File: src/rtl/multicycle_seq.sv
// Multicycle control sequencer: FETCH/DECODE/EXEC/MEM/WB plus a sticky FAULT.
// Optional bus-wait timeout is enabled by defining MC_BUS_TIMEOUT_EN.
module multicycle_seq #(
  parameter int unsigned TIMEOUT_CYCLES = 255
) (
  input  logic       clk,
  input  logic       reset,
  output logic       imem_req,
  input  logic       imem_ready,
  output logic       dmem_req,
  output logic       dmem_we,
  input  logic       dmem_ready,
  input  logic       dec_reg_write,
  input  logic       dec_mem_read,
  input  logic       dec_mem_write,
  input  logic       dec_branch,
  input  logic       dec_jump,
  input  logic       dec_illegal,
  output logic       ir_write,
  output logic       pc_write,
  output logic       rf_write,
  output logic       retire,
  output logic [2:0] state,
  output logic       fault
);

  typedef enum logic [2:0] {
    S_FETCH  = 3'd0,
    S_DECODE = 3'd1,
    S_EXEC   = 3'd2,
    S_MEM    = 3'd3,
    S_WB     = 3'd4,
    S_FAULT  = 3'd5
  } state_e;

  if (TIMEOUT_CYCLES < 1 || TIMEOUT_CYCLES > 255) begin : g_bad_tmo
    $error("TIMEOUT_CYCLES must be in 1..255");
  end

  state_e state_q;
  state_e state_d;
  logic   tmo_hit;
  logic   unused_ok;

  // Jumps need no special sequencing: they retire through WB like ALU ops.
  assign unused_ok = dec_jump;

`ifdef MC_BUS_TIMEOUT_EN
  localparam logic [7:0] TMO_LIMIT = 8'(TIMEOUT_CYCLES);

  logic [7:0] tmo_q;
  logic [7:0] tmo_d;
  logic       waiting;

  // A bus wait is a requesting state whose ready is still low.
  always_comb begin
    waiting = 1'b0;
    if (state_q == S_FETCH) waiting = !imem_ready;
    if (state_q == S_MEM)   waiting = !dmem_ready;
    tmo_hit = waiting && (tmo_q == TMO_LIMIT);
    tmo_d   = (waiting && !tmo_hit) ? tmo_q + 8'd1 : 8'd0;
  end
`else
  assign tmo_hit = 1'b0;
`endif

  // Next state and the Mealy/Moore control outputs.
  always_comb begin
    state_d  = state_q;
    imem_req = 1'b0;
    ir_write = 1'b0;
    dmem_req = 1'b0;
    dmem_we  = 1'b0;
    pc_write = 1'b0;
    rf_write = 1'b0;
    retire   = 1'b0;
    fault    = 1'b0;
    unique case (state_q)
      S_FETCH: begin
        imem_req = 1'b1;
        if (imem_ready) begin
          ir_write = 1'b1;
          state_d  = S_DECODE;
        end else if (tmo_hit) begin
          state_d  = S_FAULT;
        end
      end
      S_DECODE: begin
        if (dec_illegal || (dec_mem_read && dec_mem_write))
          state_d = S_FAULT;
        else
          state_d = S_EXEC;
      end
      S_EXEC: begin
        if (dec_mem_read || dec_mem_write) begin
          state_d  = S_MEM;
        end else if (dec_branch) begin
          pc_write = 1'b1;
          retire   = 1'b1;
          state_d  = S_FETCH;
        end else begin
          state_d  = S_WB;
        end
      end
      S_MEM: begin
        dmem_req = 1'b1;
        dmem_we  = dec_mem_write;
        if (dmem_ready) begin
          if (dec_mem_write) begin
            pc_write = 1'b1;
            retire   = 1'b1;
            state_d  = S_FETCH;
          end else begin
            state_d  = S_WB;
          end
        end else if (tmo_hit) begin
          state_d  = S_FAULT;
        end
      end
      S_WB: begin
        rf_write = dec_reg_write;
        pc_write = 1'b1;
        retire   = 1'b1;
        state_d  = S_FETCH;
      end
      S_FAULT: begin
        fault   = 1'b1;
        state_d = S_FAULT;
      end
      default: begin
        state_d = S_FAULT;
      end
    endcase
  end

  assign state = state_q;

  // State register; reset abandons any in-flight access.
  always_ff @(posedge clk or posedge reset) begin
    if (reset) begin
      state_q <= S_FETCH;
`ifdef MC_BUS_TIMEOUT_EN
      tmo_q   <= 8'd0;
`endif
    end else begin
      state_q <= state_d;
`ifdef MC_BUS_TIMEOUT_EN
      tmo_q   <= tmo_d;
`endif
    end
  end

endmodule

File: config.mk
export PLATFORM = asap7
export DESIGN_NAME = multicycle_seq
export DESIGN_NICKNAME = d
export VERILOG_FILES = /design/src/rtl/multicycle_seq.sv
export SDC_FILE = /design/constraint.sdc
export NUM_CORES = 1
export LEC_CHECK = 0
export BUFFER_PORTS_ARGS = -buffer_cell BUFx2_ASAP7_75t_R
export CAP_MARGIN = 20
export CORE_AREA = 1.2 1.2 5.3 5.5
export CORNER = WC
export CTS_CLUSTER_SIZE = 24
export DETAILED_ROUTE_END_ITERATION = 8
export DIE_AREA = 0 0 6.5 6.7
export HOLD_SLACK_MARGIN = 8.0
export SKIP_CTS_REPAIR_TIMING = 1
export SLEW_MARGIN = 20
export SYNTH_ARGS = -nofsm -noshare
export SYNTH_HDL_FRONTEND = slang
export SYNTH_SLANG_ARGS = --single-unit
File: constraint.sdc
# times in ps, capacitances in fF
create_clock -name clk -period 510 [get_ports clk]
set_input_delay 76.5 -clock clk [delete_from_list [all_inputs] [get_ports clk]]
set_output_delay 76.5 -clock clk [all_outputs]
set_load 1 [all_outputs]
==> results.toml, run 1 <==
[global_routing]
gr-total-overflow = 0
grt_max_degree = 10
grt_use_total_pct = 3.333
grt_pass1_wl_um = 178
grt_pass1_vias = 462

[placed_design]
hpwl_um = 88
place.gp.congestion = 0.4452
portBuffers = 19

[route]
first_iter_violations = 33
drc = 0
wl_m3_um = 55
drtAntennaViolNets = 0
avgRoutedWirePerCell_um = 1.183
m2_length_um = 35
drt-vias-per-instance = 5.194
wirelength_um = 110
vias = 483
m4_length_um = 9
dr.max_layer_used = "M5"
first_pass_iters = 2

[sta]
final-max-slew-violation-count = 0
clock_skew_ps = 3.022
setup-tns-final_ps = 0
period_needed_ps = 446.0
worst_pin_slew_ps = 149.9
setup_viol = 0
rsz0062_at_grt = "no"
hold_ws_ps = 32.89
hold_viol = 0
relSlewSlack_pct = 53.14
max_clock_freq_mhz = 2242
post-route-period-util_pct = 87.44

[die]
start_util_pct = 32.71
die_y_um = 6.700
ioPinCount = 21
core_area_um2 = 16.40
rows = 15
fp.dieW_um = 6.500
die_area_um2 = 43.55

[setup_path]
crit_type = "register to output port"
critPathLaunchType = "register"
cp.required_ps = 434
worstPathArrival_ps = 369
end_kind = "output port"
critPathMaxFanout = 8

[layout]
final_cell_mix = "BUFx2 (24), AO21x1 (5), AND3x1 (4)"
layout-drive-gt1-share_pct = 55.56
syn_to_final_growth_pct = 32.08
antennaDiodeCount = 0
layout_commonest_cell = "BUFx2"
fin_nets = 74
largest_reg_flops = 3

[cts]
root_buffer = "BUFx2"
clkTransAtPathRegs_ps = 16
clkSinkCount = 3
cts_buffer_depth = 2
cts_tree = "built"
numCtsBuffers = 3
clock_latency_ps = 51
htreeDepth = 1

[run]
cap_violations = 0

[status]
status = "completed"

[synth]
synth.distinct_cells = 23
synth-seq-cells = 3
synth_area_um2 = 5.365
synthCells = 44
synth.avg_cell_area_um2 = 0.1219
yosysSeqAreaShare_pct = 21.20
ys_warn_count = 1

[power_and_ir_drop]
cellLeakagePower_nw = 81.69
power_density_mw_per_mm2 = 8849
ir_worst_vdd_mv = 1.744

[worst_hold_path]
hold_class = "input port to asynchronous set/reset pin"
## cells by family (layout without fill, tap and decap cells)
kind of cell / after synthesis / in the layout / share of synthesized area, %
flops: 3 / 3 / 21.20
simple gates: 17 / 17 / 30.16
other cells: 1 / 3 / 0.8152
compound gates: 11 / 11 / 20.92
buf+inv: 12 / 29 / 26.90
## path summary, 6_finish.rpt
path	from	endpoint	slack [ps]	cells after the start
max	state[1]	retire	64	4
min	reset	state[2]	33	2
max reg2reg	state[1]	state[2]	172	4
min reg2reg	state[2]	state[0]	157	2
max in group asynchronous	reset	state[0]	462	2
min in group clk	dec_illegal	state[1]	75	3
## synthesized netlist by cell type (all sizes together)
master,n,area share [%]
NOR2,1,1.6
DFFASRHQN,3,21
OAI21,1,2.2
AND4,3,6.5
AND3,4,6.5
OR4,1,1.9
NAND2,3,4.9
OA21,1,1.9
TIEHI,1,0.82
AO32,1,2.2
AND2,3,4.9
AND5,1,2.2
AOI21,2,4.3
INV,5,8.4
BUF,7,18
OR3,1,1.6
AO21,5,8.2
OA211,1,2.2
## worst max-delay path, cell delays in order (launching register included)
cell and delay, ps:
DFFASRHQNx1 131, BUFx2 68, AO21x1 38, AO32x1 48, BUFx2 34
## per-layer routing
layer  vias to the layer above  track usage (%)
M2                         244            6.421
M7                           -                0
M4                          17           0.8729
M5                           0            2.778
M1                         183                -
M6                           0                0
M3                          39            6.402
## per-stage QoR
stage / total power, mW / std cells / instance area (um2) / setup WS [ps] / util [%]
after global routing: 0.06618 / 93 / 7.086 / 53.84 / 43.20
after global placement: 0.05436 / 89 / 6.794 / 117.8 / 41.42
after floorplan: 0.05497 / 46 / 5.453 / 121.9 / -
final: 0.06270 / 93 / 7.086 / 64.04 / 43.20
after detailed placement: 0.05419 / 89 / 6.794 / 118.3 / 41.42
after CTS: 0.06313 / 93 / 7.086 / 63.33 / 43.20
## area by class of cell
class                   instances  area (um2)
multi-input cells              28       2.741
inverters                       5      0.4520
repair buffers                 20       1.458
flip-flops and latches          3       1.137
fillers                       100       9.317
tie cells                       3      0.1312
clock buffers                   4      0.2916
well taps                      30      0.8748
## report_power, final
part	switching (mW)	leakage [nW]	internal [mW]
sequential	0.00763	7.28	0.00914
clock	0.00286	3.77	0.00608
combinational	0.0160	70.6	0.0209
total	0.0265	81.7	0.0361
(Power assumes the default switching activity.)
==> run 2: changes to the inputs <==
Settings changed: PLACE_DENSITY_LB_ADDON from default to 0.3.
Clock period 510 ps to 535 ps, I/O delays scaled along.
==> results.toml, run 2 (same netlist as run 1, synthesis figures left out) <==
[status]
status = "completed"

[route]
vias = 479
avgRoutedWirePerCell_um = 1.183
drt-vias-per-instance = 5.151
drc = 0
first_iter_violations = 17
drtAntennaViolNets = 0
first_pass_iters = 2
wirelength_um = 110

[global_routing]
gr-max-usage-layer = "M3"
grt_pass1_wl_um = 180
grt_use_m4_pct = 1.067
grt_pass1_vias = 453
gr-total-overflow = 0
grt_max_degree = 10
grtUsagem2_pct = 6.346
grt_use_total_pct = 3.334
grt_use_m3_pct = 6.402

[setup_path]
end_kind = "output port"
crit_buf_inv = 2
critPathMaxFanout = 8
cp_top_family = "flip-flops"
path_cells = "BUFx2, AO21x1, AO32x1, BUFx2"
cp.required_ps = 455
critPathLaunchType = "register"
crit_top_cell = "BUFx2"
worstPathArrival_ps = 369
crit_type = "register to output port"
critPathMaxStageDelay_ps = 131
slowest_stage = "DFFASRHQNx1"

[placed_design]
portBuffers = 19
hpwl_um = 89.30
place.gp.congestion = 0.4454

[sta]
clock_skew_ps = 2.612
setup_viol = 0
setup-tns-final_ps = 0
worst_pin_slew_ps = 148.5
hold_viol = 0
rsz0062_at_grt = "no"
post-route-period-util_pct = 83.98
final-max-slew-violation-count = 0
period_needed_ps = 449.3
max_clock_freq_mhz = 2226
relSlewSlack_pct = 53.60

[die]
ioPinCount = 21
start_util_pct = 32.71
die_y_um = 6.700
die_area_um2 = 43.55
fp.dieW_um = 6.500
core_area_um2 = 16.40
rows = 15

[layout]
syn_to_final_growth_pct = 32.08
multi_input_area_um2 = 2.741
layout_commonest_cell = "BUFx2"
largest_reg_flops = 3
fin_nets = 74
layout-drive-gt1-share_pct = 55.56
regArea_um2 = 1.137
fillers = 104
antennaDiodeCount = 0
final_cell_mix = "BUFx2 (24), AO21x1 (5), AND3x1 (4)"
fin_util_pct = 43.20

[cts]
cts_buffer_depth = 2
clkTransAtPathRegs_ps = 15
clock_latency_ps = 50
root_buffer = "BUFx2"
clkSinkCount = 3
htreeDepth = 1
cts_tree = "built"
numCtsBuffers = 3

[worst_hold_path]
hold_class = "input port to asynchronous set/reset pin"

[run]
cap_violations = 0

[power_and_ir_drop]
power_density_mw_per_mm2 = 8444
ir_worst_vdd_mv = 1.808
cellLeakagePower_nw = 81.69
[run 2: cell counts in the layout (fill, tap and decap cells not counted)]
No cell type changed its count.
[run 2: layout make-up]
class	count	share of cell area, %
Multi-Input combinational cell	28	38.68
Timing Repair Buffer	20	20.58
Sequential cell	3	16.05
Tap cell	30	12.35
Inverter	5	6.379
Clock buffer	4	4.115
Tie cell	3	1.852
[run 2: final timing paths]
check | from | endpoint | slack (ps) | depth (start not counted)
hold reg to reg | state[2] | state[0] | 158 | 2
setup reg to reg | state[1] | state[2] | 196 | 4
min in group clk | dec_illegal | state[1] | 79 | 3
hold / removal | reset | state[2] | 37 | 2
setup / recovery | state[1] | retire | 86 | 4
max in group asynchronous | reset | state[0] | 483 | 2
[run 2: worst register-to-register path, stage delays in order (launching register included)]
cell and delay [ps]:
DFFASRHQNx1 131, BUFx2 68, NAND2x1 33, AO21x1 38, OA211x2 38
[run 2: per-stage QoR]
step / setup slack (ps) / instances / power [mW] / cell area, um2 / hold WS [ps]
final: 85.68 / 93 / 0.05983 / 7.086 / 36.87
after detailed placement: 138.7 / 89 / 0.05170 / 6.794 / 90.56
after floorplan: 143.1 / 46 / 0.05240 / 5.453 / 62.96
after global routing: 73.54 / 93 / 0.06307 / 7.086 / 36.92
after CTS: 83.89 / 93 / 0.06017 / 7.086 / 37.83
after global placement: 139.1 / 89 / 0.05168 / 6.794 / 90.13
[run 2: layer usage]
metal | routed length (um) | part of all wire, %
M7 | 0 | 0
M6 | 0 | 0
M5 | 11 | 10
M4 | 5 | 4.5
M3 | 54 | 49
M2 | 39 | 35
[run 2: power by group]
part | leakage, nW | total [mW] | internal, mW | switching, mW
Sequential | 7.28 | 0.0161 | 0.00871 | 0.00737
Combinational | 70.6 | 0.0353 | 0.0200 | 0.0153
Clock | 3.77 | 0.00844 | 0.00579 | 0.00264
Total | 81.7 | 0.0598 | 0.0345 | 0.0253
==> run 3: changes to the inputs <==
Clock period 535 ps to 420 ps, I/O delays scaled along.
==> results.toml, run 3 (same netlist as run 1, synthesis figures left out) <==
[setup_path]
crit_type = "register to output port"
ff2ff_setup_slack_ps = 98
critPathLaunchType = "register"
timing.rr.end = "state[2]"
end_kind = "output port"
slowest_stage = "DFFASRHQNx1"
path_cells = "BUFx6f, INVx11, AND4x2, AO21x1, AO32x1, BUFx3"
critPathMaxFanout = 7
reg2reg_depth = 4
cp.required_ps = 357
critPathMaxStageDelay_ps = 96
worstPathArrival_ps = 341
reg2reg_from = "state[0]"

[die]
fp.dieW_um = 6.500
die_y_um = 6.700
core_area_um2 = 16.40
start_util_pct = 32.71
ioPinCount = 21
rows = 15
die_area_um2 = 43.55

[global_routing]
grt_use_m4_pct = 1.455
grt_use_total_pct = 3.332
gr-total-overflow = 0
grt_max_degree = 9
gr-max-usage-layer = "M3"
grt_use_m3_pct = 6.479
grtUsagem2_pct = 5.817
grt_pass1_wl_um = 180
grt_pass1_vias = 469

[power_and_ir_drop]
power_density_mw_per_mm2 = 10930
cellLeakagePower_nw = 92.43
ir_worst_vdd_mv = 2.176

[sta]
period_needed_ps = 403.9
hold_viol = 0
final-max-slew-violation-count = 0
relSlewSlack_pct = 77.47
rsz0062_at_grt = "no"
clock_skew_ps = 2.170
max_clock_freq_mhz = 2476
setup_viol = 0
post-route-period-util_pct = 96.17
worst_pin_slew_ps = 72.09
hold_ws_ps = 20.24

[placed_design]
portBuffers = 19
hpwl_um = 96.40
dp.cells = 91
place.gp.congestion = 0.4452

[cts]
clkSinkCount = 3
cts_tree = "built"
numCtsBuffers = 3
htreeDepth = 1
root_buffer = "BUFx2"
clock_latency_ps = 50
clkTransAtPathRegs_ps = 14
cts_buffer_depth = 2

[route]
drtAntennaViolNets = 0
wirelength_um = 115
m2_length_um = 38
first_pass_iters = 2
first_iter_violations = 13
vias = 463
m4_length_um = 9
drc = 0
drt-vias-per-instance = 4.724
avgRoutedWirePerCell_um = 1.173
wl_m3_um = 52

[layout]
layout-drive-gt1-share_pct = 58.82
antennaDiodeCount = 0
largest_reg_flops = 3
final_cells = 98
layout_commonest_cell = "BUFx2"
final_cell_mix = "BUFx2 (25), AO21x1 (5), AND3x1 (4)"
fin_nets = 79
fillers = 105
syn_to_final_growth_pct = 41.04

[worst_hold_path]
hold_class = "input port to asynchronous set/reset pin"

[status]
status = "completed"

[run]
cap_violations = 0
-- run 3: cell types whose count changed in the layout (fill, tap and decap cells not counted) --
| cell | before | now |
|---|---|---|
| BUFx3 | 0 | 3 |
| BUFx6f | 0 | 1 |
| BUFx2 | 24 | 25 |
-- run 3: layout make-up --
cell class | instances | area [um2] | share of cell area [%]
timing repair buffer | 25 | 1.939 | 25.63
multi-input combinational | 28 | 2.741 | 36.22
clock buffer | 4 | 0.2916 | 3.854
sequential | 3 | 1.137 | 15.03
tap | 30 | 0.8748 | 11.56
tie | 3 | 0.1312 | 1.734
inverter | 5 | 0.4520 | 5.973
-- run 3: worst max-delay path: cells and delay by family (launching register included) --
| kind | cells | cell delay [ps] |
|---|---|---|
| DFF | 1 | 96 |
| buffers and inverters | 3 | 83 |
| AOI/OAI and AO/OA | 2 | 64 |
| and+or+nand+nor | 1 | 47 |
-- run 3: power by group --
group | total, mW | switching (mW) | internal [mW] | leakage (nW)
clock | 0.0107 | 0.00329 | 0.00738 | 3.77
sequential | 0.0138 | 0.00275 | 0.0111 | 7.28
combinational | 0.0582 | 0.0275 | 0.0306 | 81.4
total | 0.0827 | 0.0335 | 0.0491 | 92.4
-- run 3: per-stage QoR --
step	util (%)	setup slack, ps	cell area, um2	power (mW)	TNS (ps)
4_1_cts	44.09	-14.44	7.232	0.07882	-28.69
3_3_place_gp	42.31	43.15	6.940	0.06774	0
3_5_place_dp	42.31	40.62	6.940	0.06804	0
2_1_floorplan	-	45.39	5.453	0.06673	0
6_report	46.13	16.07	7.567	0.08269	0
5_1_grt	46.13	1.097	7.567	0.08724	0
-- run 3: worst max-delay path by stage --
stage | start | to | slack, ps | cells after the start
floorplan | state[1] | retire | 45 | 7
detailed placement | state[1] | retire | 41 | 4
CTS | state[1] | retire | -14 | 4
finish | state[1] | retire | 16 | 6
global placement | state[1] | retire | 43 | 4
global route | state[1] | retire | 1 | 6
-- run 3: layer usage --
layer  part of all wire, %  vias up
M7                       0        -
M6                       0        0
M5                      12        0
M1                       -      193
M4                     7.8       14
M2                      33      226
M3                      45       30
